This design was run with modified .lib files in place of the original ASAP7 PDK's. Gate delays, capacitances and power were changed (see the excerpt below), so these are not the results of the original ASAP7. The PDK's .lef, .gds and wire RC files are unchanged.

**src/rtl/wb_port_arbiter_if.sv**
```systemverilog
// Register-file write-port bundle: MEM/WB writeback, long-latency result handshake,
// regfile write port and the status seen by the hazard unit.
interface wb_port_arbiter_if #(
    parameter int XLEN       = 64,
    parameter int REG_ADDR_W = 5
);
    logic                  pipe_we;
    logic [REG_ADDR_W-1:0] pipe_rd;
    logic [XLEN-1:0]       pipe_wdata;

    logic                  lu_valid;
    logic [REG_ADDR_W-1:0] lu_rd;
    logic [XLEN-1:0]       lu_data;
    logic                  lu_ready;

    logic                  rf_we;
    logic [REG_ADDR_W-1:0] rf_waddr;
    logic [XLEN-1:0]       rf_wdata;

    logic                  stall_req;
    logic                  buf_valid;
    logic [REG_ADDR_W-1:0] buf_rd;

    // Pipeline / long-latency unit / regfile side as seen from outside the arbiter
    modport master (
        output pipe_we, pipe_rd, pipe_wdata,
        output lu_valid, lu_rd, lu_data,
        input  lu_ready,
        input  rf_we, rf_waddr, rf_wdata,
        input  stall_req, buf_valid, buf_rd
    );

    modport slave (
        input  pipe_we, pipe_rd, pipe_wdata,
        input  lu_valid, lu_rd, lu_data,
        output lu_ready,
        output rf_we, rf_waddr, rf_wdata,
        output stall_req, buf_valid, buf_rd
    );
endinterface

```
**src/rtl/wb_port_arbiter.sv**
```systemverilog
// Shares the single regfile write port between MEM/WB writeback (always first) and an
// out-of-order long-latency unit, via a 1-entry holding buffer and a bounded-wait stall.
module wb_port_arbiter #(
    parameter int XLEN       = 64,
    parameter int REG_ADDR_W = 5,
    parameter int MAX_WAIT   = 4
) (
    input  logic              clk,
    input  logic              reset,
    wb_port_arbiter_if.slave  bus
);
    localparam int                CNT_W     = $clog2(MAX_WAIT + 1);
    localparam logic [CNT_W-1:0]  WAIT_LAST = CNT_W'(MAX_WAIT - 1);
    localparam logic [CNT_W-1:0]  WAIT_MAX  = CNT_W'(MAX_WAIT);

    typedef enum logic [1:0] {
        ST_IDLE  = 2'd0,
        ST_HELD  = 2'd1,
        ST_FORCE = 2'd2
    } state_t;

    state_t                state_reg,     state_next;
    logic [CNT_W-1:0]      wait_cnt_reg,  wait_cnt_next;
    logic                  stall_req_reg;
    logic                  buf_valid_reg, buf_valid_next;
    logic [REG_ADDR_W-1:0] buf_rd_reg,    buf_rd_next;
    logic [XLEN-1:0]       buf_data_reg,  buf_data_next;

    logic pipe_wr;
    logic grant;
    logic kill;
    logic lu_ready;
    logic accept;
    logic load;
    logic [CNT_W-1:0] wait_cnt_inc;

    // Port arbitration: a real pipeline write (rd != x0) always wins the port
    always_comb begin
        pipe_wr  = bus.pipe_we && (bus.pipe_rd != '0);
        grant    = buf_valid_reg && !pipe_wr;
        kill     = pipe_wr && buf_valid_reg && (bus.pipe_rd == buf_rd_reg);
        lu_ready = !buf_valid_reg || grant;
        accept   = bus.lu_valid && lu_ready;
        load     = accept && (bus.lu_rd != '0);
    end

    always_comb begin
        bus.rf_we    = 1'b0;
        bus.rf_waddr = '0;
        bus.rf_wdata = '0;
        if (pipe_wr) begin
            bus.rf_we    = 1'b1;
            bus.rf_waddr = bus.pipe_rd;
            bus.rf_wdata = bus.pipe_wdata;
        end else if (grant) begin
            bus.rf_we    = 1'b1;
            bus.rf_waddr = buf_rd_reg;
            bus.rf_wdata = buf_data_reg;
        end
    end

    assign bus.lu_ready  = lu_ready;
    assign bus.stall_req = stall_req_reg;
    assign bus.buf_valid = buf_valid_reg;
    assign bus.buf_rd    = buf_rd_reg;

    // A new result takes priority over draining: grant+accept reloads with no bubble
    always_comb begin
        buf_valid_next = buf_valid_reg;
        buf_rd_next    = buf_rd_reg;
        buf_data_next  = buf_data_reg;
        if (load) begin
            buf_valid_next = 1'b1;
            buf_rd_next    = bus.lu_rd;
            buf_data_next  = bus.lu_data;
        end else if (grant || kill) begin
            buf_valid_next = 1'b0;
        end
    end

    assign wait_cnt_inc = (wait_cnt_reg == WAIT_MAX) ? WAIT_MAX : wait_cnt_reg + CNT_W'(1);

    always_comb begin
        state_next    = state_reg;
        wait_cnt_next = wait_cnt_reg;
        case (state_reg)
            ST_IDLE: begin
                wait_cnt_next = '0;
                if (load) begin
                    state_next = ST_HELD;
                end
            end
            ST_HELD: begin
                if (load) begin
                    state_next    = ST_HELD;
                    wait_cnt_next = '0;
                end else if (grant || kill) begin
                    state_next    = ST_IDLE;
                    wait_cnt_next = '0;
                end else begin
                    wait_cnt_next = wait_cnt_inc;
                    if (wait_cnt_reg == WAIT_LAST) begin
                        state_next = ST_FORCE;
                    end
                end
            end
            ST_FORCE: begin
                // Normally granted here; a pipeline write anyway keeps us waiting in FORCE
                if (load) begin
                    state_next    = ST_HELD;
                    wait_cnt_next = '0;
                end else if (grant || kill) begin
                    state_next    = ST_IDLE;
                    wait_cnt_next = '0;
                end else begin
                    wait_cnt_next = wait_cnt_inc;
                end
            end
            default: begin
                state_next    = ST_IDLE;
                wait_cnt_next = '0;
            end
        endcase
    end

    always_ff @(posedge clk or negedge reset) begin
        if (!reset) begin
            state_reg     <= ST_IDLE;
            wait_cnt_reg  <= '0;
            stall_req_reg <= 1'b0;
            buf_valid_reg <= 1'b0;
            buf_rd_reg    <= '0;
            buf_data_reg  <= '0;
        end else begin
            state_reg     <= state_next;
            wait_cnt_reg  <= wait_cnt_next;
            stall_req_reg <= (state_next == ST_FORCE);
            buf_valid_reg <= buf_valid_next;
            buf_rd_reg    <= buf_rd_next;
            buf_data_reg  <= buf_data_next;
        end
    end

    // The stall exists to free the port; a pipeline write during it breaks the integration contract
    a_no_pipe_write_in_force: assert property (@(posedge clk) disable iff (!reset)
        !((state_reg == ST_FORCE) && bus.pipe_we));

    a_state_tracks_buffer: assert property (@(posedge clk) disable iff (!reset)
        ((state_reg == ST_IDLE) == !buf_valid_reg));

    a_wait_cnt_bounded: assert property (@(posedge clk) disable iff (!reset)
        (wait_cnt_reg <= WAIT_MAX));
endmodule

```
**src/flat_wrapper.sv**
```systemverilog
// flat-port wrapper written by rule: the top's interface ports become plain ports
module wb_port_arbiter_flat 
#(
    parameter int XLEN       = 64,
    parameter int REG_ADDR_W = 5,
    parameter int MAX_WAIT   = 4
)
  (clk, reset, bus_pipe_we, bus_pipe_rd, bus_pipe_wdata, bus_lu_valid, bus_lu_rd, bus_lu_data, bus_lu_ready, bus_rf_we, bus_rf_waddr, bus_rf_wdata, bus_stall_req, bus_buf_valid, bus_buf_rd);
  wb_port_arbiter_if #(.XLEN(XLEN), .REG_ADDR_W(REG_ADDR_W)) bus_i ();
  input  logic clk;
  input  logic reset;
  input wire logic [$bits(bus_i.pipe_we)-1:0] bus_pipe_we;
  input wire logic [$bits(bus_i.pipe_rd)-1:0] bus_pipe_rd;
  input wire logic [$bits(bus_i.pipe_wdata)-1:0] bus_pipe_wdata;
  input wire logic [$bits(bus_i.lu_valid)-1:0] bus_lu_valid;
  input wire logic [$bits(bus_i.lu_rd)-1:0] bus_lu_rd;
  input wire logic [$bits(bus_i.lu_data)-1:0] bus_lu_data;
  output wire logic [$bits(bus_i.lu_ready)-1:0] bus_lu_ready;
  output wire logic [$bits(bus_i.rf_we)-1:0] bus_rf_we;
  output wire logic [$bits(bus_i.rf_waddr)-1:0] bus_rf_waddr;
  output wire logic [$bits(bus_i.rf_wdata)-1:0] bus_rf_wdata;
  output wire logic [$bits(bus_i.stall_req)-1:0] bus_stall_req;
  output wire logic [$bits(bus_i.buf_valid)-1:0] bus_buf_valid;
  output wire logic [$bits(bus_i.buf_rd)-1:0] bus_buf_rd;
  assign bus_i.pipe_we = bus_pipe_we;
  assign bus_i.pipe_rd = bus_pipe_rd;
  assign bus_i.pipe_wdata = bus_pipe_wdata;
  assign bus_i.lu_valid = bus_lu_valid;
  assign bus_i.lu_rd = bus_lu_rd;
  assign bus_i.lu_data = bus_lu_data;
  assign bus_lu_ready = bus_i.lu_ready;
  assign bus_rf_we = bus_i.rf_we;
  assign bus_rf_waddr = bus_i.rf_waddr;
  assign bus_rf_wdata = bus_i.rf_wdata;
  assign bus_stall_req = bus_i.stall_req;
  assign bus_buf_valid = bus_i.buf_valid;
  assign bus_buf_rd = bus_i.buf_rd;
  wb_port_arbiter #(.XLEN(XLEN), .REG_ADDR_W(REG_ADDR_W), .MAX_WAIT(MAX_WAIT)) u_core (.clk(clk), .reset(reset), .bus(bus_i));
endmodule
```
**config.mk**
```make
export PLATFORM = asap7
export DESIGN_NAME = wb_port_arbiter_flat
export DESIGN_NICKNAME = d
export VERILOG_FILES = /design/src/rtl/wb_port_arbiter_if.sv /design/src/rtl/wb_port_arbiter.sv /design/src/flat_wrapper.sv
export SDC_FILE = /design/constraint.sdc
export NUM_CORES = 1
export LEC_CHECK = 0
export ABC_AREA = 1
export BUFFER_PORTS_ARGS = -buffer_cell BUFx2_ASAP7_75t_R
export CAP_MARGIN = 20
export CELL_PAD_IN_SITES_DETAIL_PLACEMENT = 0
export CELL_PAD_IN_SITES_GLOBAL_PLACEMENT = 2
export CORE_ASPECT_RATIO = 1.4
export CORE_MARGIN = 1
export CORE_UTILIZATION = 31
export CORNER = WC
export CTS_BUF_LIST = BUFx4_ASAP7_75t_R BUFx8_ASAP7_75t_R
export DETAILED_ROUTE_END_ITERATION = 16
export PLACE_DENSITY = 0.84
export SLEW_MARGIN = 10
export SYNTH_ARGS = -nofsm -noshare
export SYNTH_HDL_FRONTEND = slang
export SYNTH_SLANG_ARGS = --single-unit
export WC_NLDM_LIB_FILES = /design/modified/asap7sc7p5t_AO_RVT_SS_nldm_211120.lib /design/modified/asap7sc7p5t_INVBUF_RVT_SS_nldm_220122.lib /design/modified/asap7sc7p5t_OA_RVT_SS_nldm_211120.lib /design/modified/asap7sc7p5t_SIMPLE_RVT_SS_nldm_211120.lib /design/modified/asap7sc7p5t_SEQ_RVT_SS_nldm_220123.lib
```
**constraint.sdc**
```tcl
# times in ps, capacitances in fF
create_clock -name clk -period 380 [get_ports clk]
set_input_delay 57 -clock clk [delete_from_list [all_inputs] [get_ports clk]]
set_output_delay 57 -clock clk [all_outputs]
set_load 5 [all_outputs]
```
**asap7_excerpts/config.mk**
```make
# From asap7/config.mk (excerpt)
# The design's config.mk overrides what is set with ?=.
export DONT_USE_CELLS          = *x1p*_ASAP7* *xp*_ASAP7*
export DONT_USE_CELLS          += SDF* ICG*
export MIN_ROUTING_LAYER       ?= M2
export MIN_CLK_ROUTING_LAYER   ?= M4
export MAX_ROUTING_LAYER       ?= M7
```
**asap7_excerpts/tech.lef**
```lef
# From asap7/lef/asap7_tech_1x_201209.lef (excerpt)
LAYER M1
  TYPE ROUTING ;
  DIRECTION VERTICAL ;
  PITCH 0.036 ;
  WIDTH 0.018 ;
END M1
LAYER M2
  TYPE ROUTING ;
  DIRECTION HORIZONTAL ;
  WIDTH 0.018 ;
  PITCH 0.045 0.036 ;
END M2
LAYER M3
  TYPE ROUTING ;
  DIRECTION VERTICAL ;
  PITCH 0.036 ;
  WIDTH 0.018 ;
END M3
LAYER M4
  TYPE ROUTING ;
  DIRECTION HORIZONTAL ;
  PITCH 0.048 ;
  WIDTH 0.024 ;
END M4
LAYER M5
  TYPE ROUTING ;
  DIRECTION VERTICAL ;
  PITCH 0.048 ;
  WIDTH 0.024 ;
END M5
LAYER M6
  TYPE ROUTING ;
  DIRECTION HORIZONTAL ;
  PITCH 0.064 ;
  WIDTH 0.032 ;
END M6
LAYER M7
  TYPE ROUTING ;
  DIRECTION VERTICAL ;
  PITCH 0.064 ;
  WIDTH 0.032 ;
  TYPE ROUTING ;
  DIRECTION VERTICAL ;
END M7
# From asap7/lef/asap7sc7p5t_28_R_1x_220121a.lef (excerpt)
SITE asap7sc7p5t
  CLASS CORE ;
  SIZE 0.054 BY 0.270 ;
END asap7sc7p5t
```
**asap7_excerpts/setRC.tcl**
```tcl
# From asap7/setRC.tcl (excerpt)
# kohm/um and fF/um, for estimates until the routed wires are extracted.
set_layer_rc -layer M2 -resistance 4.62311E-02 -capacitance 1.84542E-01
set_layer_rc -layer M3 -resistance 3.63251E-02 -capacitance 1.53955E-01
set_layer_rc -layer M4 -resistance 2.03083E-02 -capacitance 1.89434E-01
set_layer_rc -layer M5 -resistance 1.93005E-02 -capacitance 1.71593E-01
set_layer_rc -layer M6 -resistance 1.18619E-02 -capacitance 1.76146E-01
set_layer_rc -layer M7 -resistance 1.25311E-02 -capacitance 1.47030E-01
set_wire_rc -signal -resistance 3.23151E-02 -capacitance 1.73323E-01
set_wire_rc -clock -resistance 5.13971E-02 -capacitance 1.44549E-01
```
**asap7_excerpts/modified/cells.lib**
```liberty
/* modified .lib (not the original values) */
/* Excerpt of the modified library that the flow read. It holds, for a selection of cell families,
   the type with the most total area after synthesis. It also covers part of the worst setup path
   after layout. Some of that path's arcs have their delay table, with only the index points near
   the path's slews and loads. Of an arc's conditions, only those that set its delay on the path are
   kept. The other tables are samples, cut to their first index points. Units and nominal
   conditions, the same in each file, are given once. Other cells, attributes and tables are
   omitted. */
/* /design/modified/asap7sc7p5t_AO_RVT_SS_nldm_211120.lib (modified) */
library (asap7sc7p5t_AO_RVT_SS_nldm_211120) {
  delay_model : table_lookup;
  capacitive_load_unit (1,ff);
  leakage_power_unit : "1pW";
  time_unit : "1ps";
  voltage_unit : "1V";
  nom_voltage : 0.63;
  lu_table_template (delay_template_7x7_x1) {
    variable_1 : input_net_transition;
    variable_2 : total_output_net_capacitance;
  }
  power_lut_template (power_template_7x7_x1) {
    variable_1 : input_transition_time;
    variable_2 : total_output_net_capacitance;
  }
  cell (AO22x1_ASAP7_75t_R) {
    area : 0.13122;
    leakage_power () {
      value : 1842.35;
    }
    pin (Y) {
      direction : output;
      function : "(A1 * A2) + (B1 * B2)";
      timing () {
        related_pin : "B1";
        timing_sense : positive_unate;
        timing_type : combinational;
        when : "(!A1 * A2 * B2)";
        cell_fall (delay_template_7x7_x1) {
          index_1 ("40, 80");
          index_2 ("0.72, 1.44, 2.88");
          values ( \
            "54.5534, 60.3664, 69.9523", \
            "66.7763, 72.7338, 82.5176" \
          );
        }
      }
      internal_power () {
        related_pin : "B2";
        when : "(!A1 * !A2 * B1)";
        rise_power (power_template_7x7_x1) {
          index_1 ("5, 10");
          index_2 ("0.72, 1.44");
          values ( \
            "0.0705984, 0.0732319", \
            "0.069265, 0.0717372" \
          );
        }
      }
    }
    pin (A1) {
      direction : input;
      capacitance : 0.312673;
    }
    pin (A2) {
      direction : input;
      capacitance : 0.342611;
    }
    pin (B1) {
      direction : input;
      capacitance : 0.332829;
    }
    pin (B2) {
      direction : input;
      capacitance : 0.355843;
    }
  }
}
/* /design/modified/asap7sc7p5t_INVBUF_RVT_SS_nldm_220122.lib (modified) */
library (asap7sc7p5t_INVBUF_RVT_SS_nldm_211120) {
  lu_table_template (delay_template_7x7_x1) {
    variable_1 : input_net_transition;
    variable_2 : total_output_net_capacitance;
  }
  cell (BUFx12f_ASAP7_75t_R) {
    area : 0.26244;
    pin (Y) {
      direction : output;
      function : "A";
      timing () {
        related_pin : "A";
        timing_sense : positive_unate;
        timing_type : combinational;
        cell_fall (delay_template_7x7_x1) {
          index_1 ("10, 20, 40, 80");
          index_2 ("11.52, 23.04");
          values ( \
            "37.0803, 44.5905", \
            "41.6513, 49.0799", \
            "50.5164, 57.9922", \
            "63.5126, 71.3513" \
          );
        }
      }
    }
    pin (A) {
      direction : input;
      capacitance : 1.74063;
    }
  }
  cell (BUFx2_ASAP7_75t_R) {
    area : 0.0729;
    leakage_power () {
      value : 2621.4;
    }
    pin (Y) {
      direction : output;
      function : "A";
    }
    pin (A) {
      direction : input;
      capacitance : 0.4052;
    }
  }
  cell (BUFx6f_ASAP7_75t_R) {
    area : 0.1458;
    pin (Y) {
      direction : output;
      function : "A";
      timing () {
        related_pin : "A";
        timing_sense : positive_unate;
        timing_type : combinational;
        cell_fall (delay_template_7x7_x1) {
          index_1 ("10, 20, 40, 80");
          index_2 ("2.88, 5.76");
          values ( \
            "32.4161, 36.6632", \
            "36.8745, 41.2064", \
            "45.6817, 50.0431", \
            "58.6505, 63.3399" \
          );
        }
      }
    }
    pin (A) {
      direction : input;
      capacitance : 0.895392;
    }
  }
  cell (INVx1_ASAP7_75t_R) {
    area : 0.04374;
    leakage_power () {
      value : 671.8;
    }
    pin (Y) {
      direction : output;
      function : "!A";
      timing () {
        related_pin : "A";
        timing_sense : negative_unate;
        timing_type : combinational;
        cell_rise (delay_template_7x7_x1) {
          index_1 ("5, 10, 20");
          index_2 ("0.72, 1.44, 2.88");
          values ( \
            "8.04818, 11.8449, 19.3417", \
            "9.48146, 13.3043, 20.8098", \
            "12.3201, 16.2233, 23.7456" \
          );
        }
      }
    }
    pin (A) {
      direction : input;
      capacitance : 0.520889;
    }
  }
}
/* /design/modified/asap7sc7p5t_OA_RVT_SS_nldm_211120.lib (modified) */
library (asap7sc7p5t_OA_RVT_SS_nldm_211120) {
  lu_table_template (delay_template_7x7_x1) {
    variable_1 : input_net_transition;
    variable_2 : total_output_net_capacitance;
  }
  power_lut_template (power_template_7x7_x1) {
    variable_1 : input_transition_time;
    variable_2 : total_output_net_capacitance;
  }
  cell (OA21x2_ASAP7_75t_R) {
    area : 0.10206;
    leakage_power () {
      value : 1921.67;
    }
    pin (Y) {
      direction : output;
      function : "(A1 * B) + (A2 * B)";
      timing () {
        related_pin : "A1";
        timing_sense : positive_unate;
        timing_type : combinational;
        cell_rise (delay_template_7x7_x1) {
          index_1 ("5, 10, 20");
          index_2 ("1.44, 2.88");
          values ( \
            "28.0835, 33.4795", \
            "29.5074, 34.9109", \
            "32.7181, 38.0958" \
          );
        }
      }
      internal_power () {
        related_pin : "B";
        when : "(!A1 * A2)";
        rise_power (power_template_7x7_x1) {
          index_1 ("5, 10");
          index_2 ("1.44, 2.88");
          values ( \
            "0.188586, 0.19687", \
            "0.185947, 0.19394" \
          );
        }
      }
    }
    pin (A1) {
      direction : input;
      capacitance : 0.400144;
    }
    pin (A2) {
      direction : input;
      capacitance : 0.423481;
    }
    pin (B) {
      direction : input;
      capacitance : 0.414654;
    }
  }
}
/* /design/modified/asap7sc7p5t_SIMPLE_RVT_SS_nldm_211120.lib (modified) */
library (asap7sc7p5t_SIMPLE_RVT_SS_nldm_211120) {
  lu_table_template (delay_template_7x7_x1) {
    variable_1 : input_net_transition;
    variable_2 : total_output_net_capacitance;
  }
  cell (AND2x2_ASAP7_75t_R) {
    area : 0.08748;
    leakage_power () {
      value : 1716.43;
    }
    pin (Y) {
      direction : output;
      function : "(A * B)";
      timing () {
        related_pin : "A";
        timing_sense : positive_unate;
        timing_type : combinational;
        cell_rise (delay_template_7x7_x1) {
          index_1 ("5, 10, 20");
          index_2 ("1.44, 2.88");
          values ( \
            "25.4984, 30.6112", \
            "26.7834, 31.8936", \
            "29.1439, 34.2382" \
          );
        }
      }
    }
    pin (A) {
      direction : input;
      capacitance : 0.389322;
    }
    pin (B) {
      direction : input;
      capacitance : 0.426638;
    }
  }
  cell (NAND2x1_ASAP7_75t_R) {
    area : 0.08748;
    leakage_power () {
      value : 673.134;
    }
    pin (Y) {
      direction : output;
      function : "(!A) + (!B)";
      timing () {
        related_pin : "A";
        timing_sense : negative_unate;
        timing_type : combinational;
        cell_rise (delay_template_7x7_x1) {
          index_1 ("5, 10");
          index_2 ("0.72, 1.44, 2.88");
          values ( \
            "17.9645, 23.6608, 34.8133", \
            "19.9377, 25.6829, 36.8818" \
          );
        }
      }
    }
    pin (A) {
      direction : input;
      capacitance : 0.832409;
    }
    pin (B) {
      direction : input;
      capacitance : 0.832;
    }
  }
  cell (NOR2x1_ASAP7_75t_R) {
    area : 0.08748;
    pin (Y) {
      direction : output;
      function : "(!A * !B)";
      timing () {
        related_pin : "A";
        timing_sense : negative_unate;
        timing_type : combinational;
        cell_fall (delay_template_7x7_x1) {
          index_1 ("40, 80");
          index_2 ("1.44, 2.88, 5.76, 11.52");
          values ( \
            "21.2587, 26.9702, 37.3985, 58.4175", \
            "29.1605, 36.8972, 49.1416, 70.0104" \
          );
        }
      }
    }
    pin (A) {
      direction : input;
      capacitance : 0.977813;
    }
    pin (B) {
      direction : input;
      capacitance : 0.99388;
    }
  }
  cell (NOR3x1_ASAP7_75t_R) {
    area : 0.16038;
    leakage_power () {
      value : 2035.4;
    }
    pin (Y) {
      direction : output;
      function : "(!A * !B * !C)";
    }
    pin (A) {
      direction : input;
      capacitance : 1.28612;
    }
    pin (B) {
      direction : input;
      capacitance : 1.2467;
    }
    pin (C) {
      direction : input;
      capacitance : 1.19978;
    }
  }
  cell (TIEHIx1_ASAP7_75t_R) {
    area : 0.04374;
    leakage_power () {
      value : 1.32037;
    }
    pin (H) {
      direction : output;
      function : "1";
    }
  }
  cell (XOR2x2_ASAP7_75t_R) {
    area : 0.16038;
    leakage_power () {
      value : 2271.16;
    }
    pin (Y) {
      direction : output;
      function : "(A * !B) + (!A * B)";
      timing () {
        related_pin : "A";
        timing_sense : positive_unate;
        timing_type : combinational;
        when : "!B";
        cell_rise (delay_template_7x7_x1) {
          index_1 ("5, 10, 20");
          index_2 ("1.44, 2.88, 5.76");
          values ( \
            "30.7768, 36.4654, 46.2668", \
            "32.1338, 37.8103, 47.6048", \
            "34.4716, 40.1479, 49.9266" \
          );
        }
      }
    }
    pin (A) {
      direction : input;
      capacitance : 0.618496;
    }
    pin (B) {
      direction : input;
      capacitance : 0.657844;
    }
  }
}
/* /design/modified/asap7sc7p5t_SEQ_RVT_SS_nldm_220123.lib (modified) */
library (asap7sc7p5t_SEQ_RVT_SS_nldm_220123) {
  lu_table_template (delay_template_7x7) {
    variable_1 : input_net_transition;
    variable_2 : total_output_net_capacitance;
  }
  power_lut_template (passive_power_template_7x1) {
    variable_1 : input_transition_time;
  }
  cell (DFFASRHQNx1_ASAP7_75t_R) {
    area : 0.37908;
    leakage_power () {
      value : 3163.47;
    }
    pin (QN) {
      direction : output;
      function : "IQN";
      timing () {
        related_pin : "CLK";
        timing_sense : non_unate;
        timing_type : rising_edge;
        cell_rise (delay_template_7x7) {
          index_1 ("40, 80");
          index_2 ("0.72, 1.44, 2.88");
          values ( \
            "74.7268, 81.6396, 93.0954", \
            "83.9911, 90.9041, 102.362" \
          );
        }
      }
    }
    pin (CLK) {
      direction : input;
      capacitance : 0.334166;
      internal_power () {
        when : "(!D * !RESETN * !SETN * !QN)";
        rise_power (passive_power_template_7x1) {
          index_1 ("5, 10");
          values ( \
            "0.343874, 0.341328" \
          );
        }
      }
    }
    pin (D) {
      direction : input;
      capacitance : 0.406414;
    }
    pin (RESETN) {
      direction : input;
      capacitance : 0.542099;
    }
    pin (SETN) {
      direction : input;
      capacitance : 0.790336;
    }
    ff (IQN,IQNN) {
      clear : "!SETN";
      clocked_on : "CLK";
      next_state : "!D";
      preset : "!RESETN";
    }
  }
}
```
# results with the modified .lib
Use of the excerpt's cells after synthesis
{ "synth_cell_usage": {"columns": ["cell_type", "count", "area_um2"], "rows": [
  ["DFFASRHQNx1", 75, 28.431],
  ["AO22x1", 69, 9.054],
  ["OA21x2", 69, 7.042],
  ["BUFx2", 94, 6.853],
  ["NAND2x1", 71, 6.211],
  ["INVx1", 84, 3.674],
  ["NOR3x1", 10, 1.604],
  ["NOR2x1", 12, 1.050],
  ["XOR2x2", 3, 0.481],
  ["AND2x2", 2, 0.175],
  ["BUFx6f", 1, 0.146],
  ["TIEHIx1", 1, 0.044],
  ["other types (5)", 14, 1.648],
  ["total", 505, 66.412]
]} }

Slew, load and delay along the final worst setup path
Loads are pin plus wire capacitance. Wire resistance can move a delay away from a plain table lookup.
{ "layout_launch": {"kind": "register to output", "launch_clock_arrival_ps": 116.5} }
{ "layout_arcs": {"columns": ["cell_type", "pins", "edge_in_out", "input_wire_delay_ps", "input_transition_ps", "fanout", "load_cap_fF", "arc_delay_ps", "t_out_ps"], "rows": [
  ["DFFASRHQNx1", "CLK -> QN", "rise -> rise", 0.0, 44.7, 2, 2.03, 87.3, 203.8],
  ["NOR2x1", "A -> Y", "rise -> fall", 0.3, 43.1, 2, 3.71, 30.6, 234.8],
  ["BUFx12f", "A -> Y", "fall -> fall", 0.3, 37.4, 37, 17.98, 48.7, 283.8],
  ["AO22x1", "B1 -> Y", "fall -> fall", 12.2, 51.3, 1, 0.99, 60.2, 356.2],
  ["BUFx6f", "A -> Y", "fall -> fall", 0.1, 25.0, 1, 5.43, 42.5, 398.8]
]} }
{ "layout_path_end": {"arrival_ps": 399.6, "t_required_ps": 323.0, "slack_ps": -76.6} }

# results with the modified .lib
==> impl_metrics.csv <==
group,metric,value,unit
clock_network,clock_latency,117,ps
drt,ant_nets,0,
yosys,synth_most_common_cell,"BUFx2",
job,cap_violations,0,
worst_setup_path,cpLargestDelayFamily,"buffers and inverters",
power,power.density,8080,nW/um2
yosys,netlist_instances,505,
yosys,synth_area_leaders,"DFFASRHQNx1 43%, AO22x1 14%, OA21x2 11%",
drt,via_per_inst,5.53,
yosys,ys_types,17,
yosys,ys_seq_area_share,42.8,%
clock_network,clock_sinks,75,
yosys,avgSynthCellArea,0.132,um2
sta,worst_pin_slew,151,ps
power,ir_drop,2390,uV
final_layout,final_nets,965,
sta,fin_skew,10.3,ps
die,start_util,31.7,%
yosys,synth_seq_cells,75,
yosys,synthTopCellsByCount,"94 x BUFx2, 84 x INVx1, 75 x DFFASRHQNx1",
drt,wl_per_cell,1.70,um
placed_design,place.gp.congestion,0.560,
clock_network,cts_tree,"built",
global_routing,grt_overflow,0,
worst_setup_path,critPathMaxFanout,37,
yosys,synth_area,66.4,um2
placed_design,dp_hpwl,1270,um
sta,setup_slack,-76.6,ps
power,p_leak,1250,nW
final_layout,area_delta_synth_final,52.9,%
die,core_area,209,um2
status,status,"finished with violations",
final_layout,n_fill_cell,1047,
drt,drtIter0Drc,53,
worst_setup_path,critPathRequiredTime,323,ps
final_layout,multiInputGateArea,27.3,um2
die,rows,63,
final_layout,drive_gt1_share,53.0,%
die,die_area,278,um2
yosys,synthFlopType,"DFFASRHQNx1",
worst_setup_path,critical_path.max_stage_delay,87,ps
sta,timing.final.crit_period,457,ps
die,die_h,19.3,um
placed_design,numPortBuffers,219,
drt,drt-pass1-iter-count,3,
drt,wl,1620,um
global_routing,grt_pass1_wl,2630,um
clock_network,path_clk_slew,45,ps
worst_setup_path,crit_type,"reg -> out",
clock_network,cts_buffers,9,
die,die_w,14.4,um
global_routing,grt.busiest_layer,"M2",
worst_setup_path,cp_num_buf_inv,2,
final_layout,largest_reg_flops,64,
global_routing,grt_use_m3,13.7,%
yosys,ys_warn_count,1,
clock_network,htreeDepth,3,
status,violations,"setup timing",
sta,rsz0062_at_grt,"true",
global_routing,grt_start_max_net_pins,65,
placed_design,place_ws,-35.5,ps
final_layout,final_area,102,um2
global_routing,grt_use_total,7.20,%
clock_network,clk_path_buf_depth,2,
sta,finalSetupViolCount,117,
final_layout,n_antenna_cell,0,
sta,hold-worst-slack,7.83,ps
global_routing,grt_pass1_vias,5528,
sta,slew_headroom,52.9,%
sta,max_freq,2.19,GHz
sta,drv_slew,0,
final_layout,regArea,28.4,um2
yosys,synth-async-reset-ratio,100,%
sta,fin_crit_sh,120,%
die,ios,220,
yosys,netlist.area_leader.share,42.8,%
drt,drc,0,
worst_setup_path,worstPathCellList,"NOR2x1 > BUFx12f > AO22x1 > BUFx6f",
yosys,yosys.area.top_type,"DFFASRHQNx1",
worst_setup_path,cp-end-kind,"output pin",
worst_setup_path,start_kind,"flip-flop",
worst_setup_path,cp_slowest_cell,"DFFASRHQNx1",
worst_hold_path,hp-class,"in -> reg",
drt,vias,5276,
global_routing,use_m4,3.20,%
sta,hold_violations,0,
worst_setup_path,worstPathArrival,400,ps
global_routing,grt_util_m2,15.9,%
clock_network,cts_root_buffer,"BUFx4",
placed_design,placed_area,85.2,um2
layout make-up:
type / instances / area share (%)
sequential: 75 / 28.0
tie: 75 / 3.23
tap: 126 / 3.62
timing repair buffer: 332 / 33.1
clock buffer: 10 / 1.00
multi-input combinational: 246 / 26.9
inverter: 84 / 3.68
clock inverter: 6 / 0.431
worst paths after layout:
| path | cells after the start | startpoint | slack (ps) | to |
|---|---|---|---|---|
| setup / recovery | 4 | u_core.bus.buf_valid$_DFFE_PN0P_ | -77 | bus_rf_wdata[10] |
| hold reg to reg | 2 | u_core.buf_data_reg[25]$_DFFE_PN0P_ | 90 | u_core.buf_data_reg[25]$_DFFE_PN0P_ |
| setup reg to reg | 8 | u_core.bus.buf_valid$_DFFE_PN0P_ | -17 | u_core.buf_data_reg[23]$_DFFE_PN0P_ |
| min in group asynchronous | 3 | reset | 23 | u_core.buf_data_reg[41]$_DFFE_PN0P_ |
| hold / removal | 3 | bus_lu_data[32] | 8 | u_core.buf_data_reg[32]$_DFFE_PN0P_ |
| max in group asynchronous | 3 | reset | 283 | u_core.bus.buf_rd[3]$_DFFE_PN0P_ |
worst min-delay path, cell delays in order:
cell and delay, ps:
BUFx2 29, BUFx2 34, OA21x2 32
kinds of logic after synthesis:
logic type	synth area share, %
compound gates	25.8
simple gates	13.6
other cells	0.0659
buf+inv	16.8
xor+xnor	0.966
flops	42.8
what timing repair did:
action,in CTS,in global routing
cloned,0,5
pin swaps,2,17
hold buffers,71,0
gates resized for setup,150,46
setup buffers,4,6
endpoints found under the setup margin,72,108
hold endpoints to repair,90,0
where the power goes:
part / leakage (nW) / switching [mW] / internal (mW)
clock network: 29.0 / 0.0542 / 0.0666
logic: 1060 / 0.125 / 0.227
registers: 155 / 0.0233 / 0.323
layer usage:
| metal | wire, um | vias to the layer above |
|---|---|---|
| M7 | 0 | - |
| M6 | 0 | 0 |
| M5 | 77 | 0 |
| M4 | 152 | 86 |
| M3 | 748 | 315 |
| M2 | 642 | 2754 |
| M1 | - | 2121 |
stage by stage:
step	setup TNS, ps	util, %	power, mW	cells
2_1_floorplan	0	-	0.562	579
3_3_place_gp	-1733	40.7	0.612	852
3_5_place_dp	-2066	40.7	0.615	852
4_1_cts	-5115	46.6	0.801	943
5_1_grt	-6798	48.5	0.845	954
6_report	-5206	48.5	0.821	954
cell usage in the layout (no fill, tap or decap):
cell type    count
OAI21x1          5
BUFx4           11
NOR3x1          10
AO22x2           5
BUFx2          217
DFFASRHQNx1     75
TIEHIx1         75
OA21x2          69
BUFx6f          82
BUFx12f         17
INVx1           81
NOR2x1          12
AO21x1           1
XOR2x2           3
XNOR2x2          1
AND2x2           2
BUFx3           15
AO22x1          64
NAND2x1         63
INVx3            5
NAND2x2          8
AOI21x1          3
INVx4            1
INVx2            3
No activity file was read; power rests on OpenSTA's default activity.
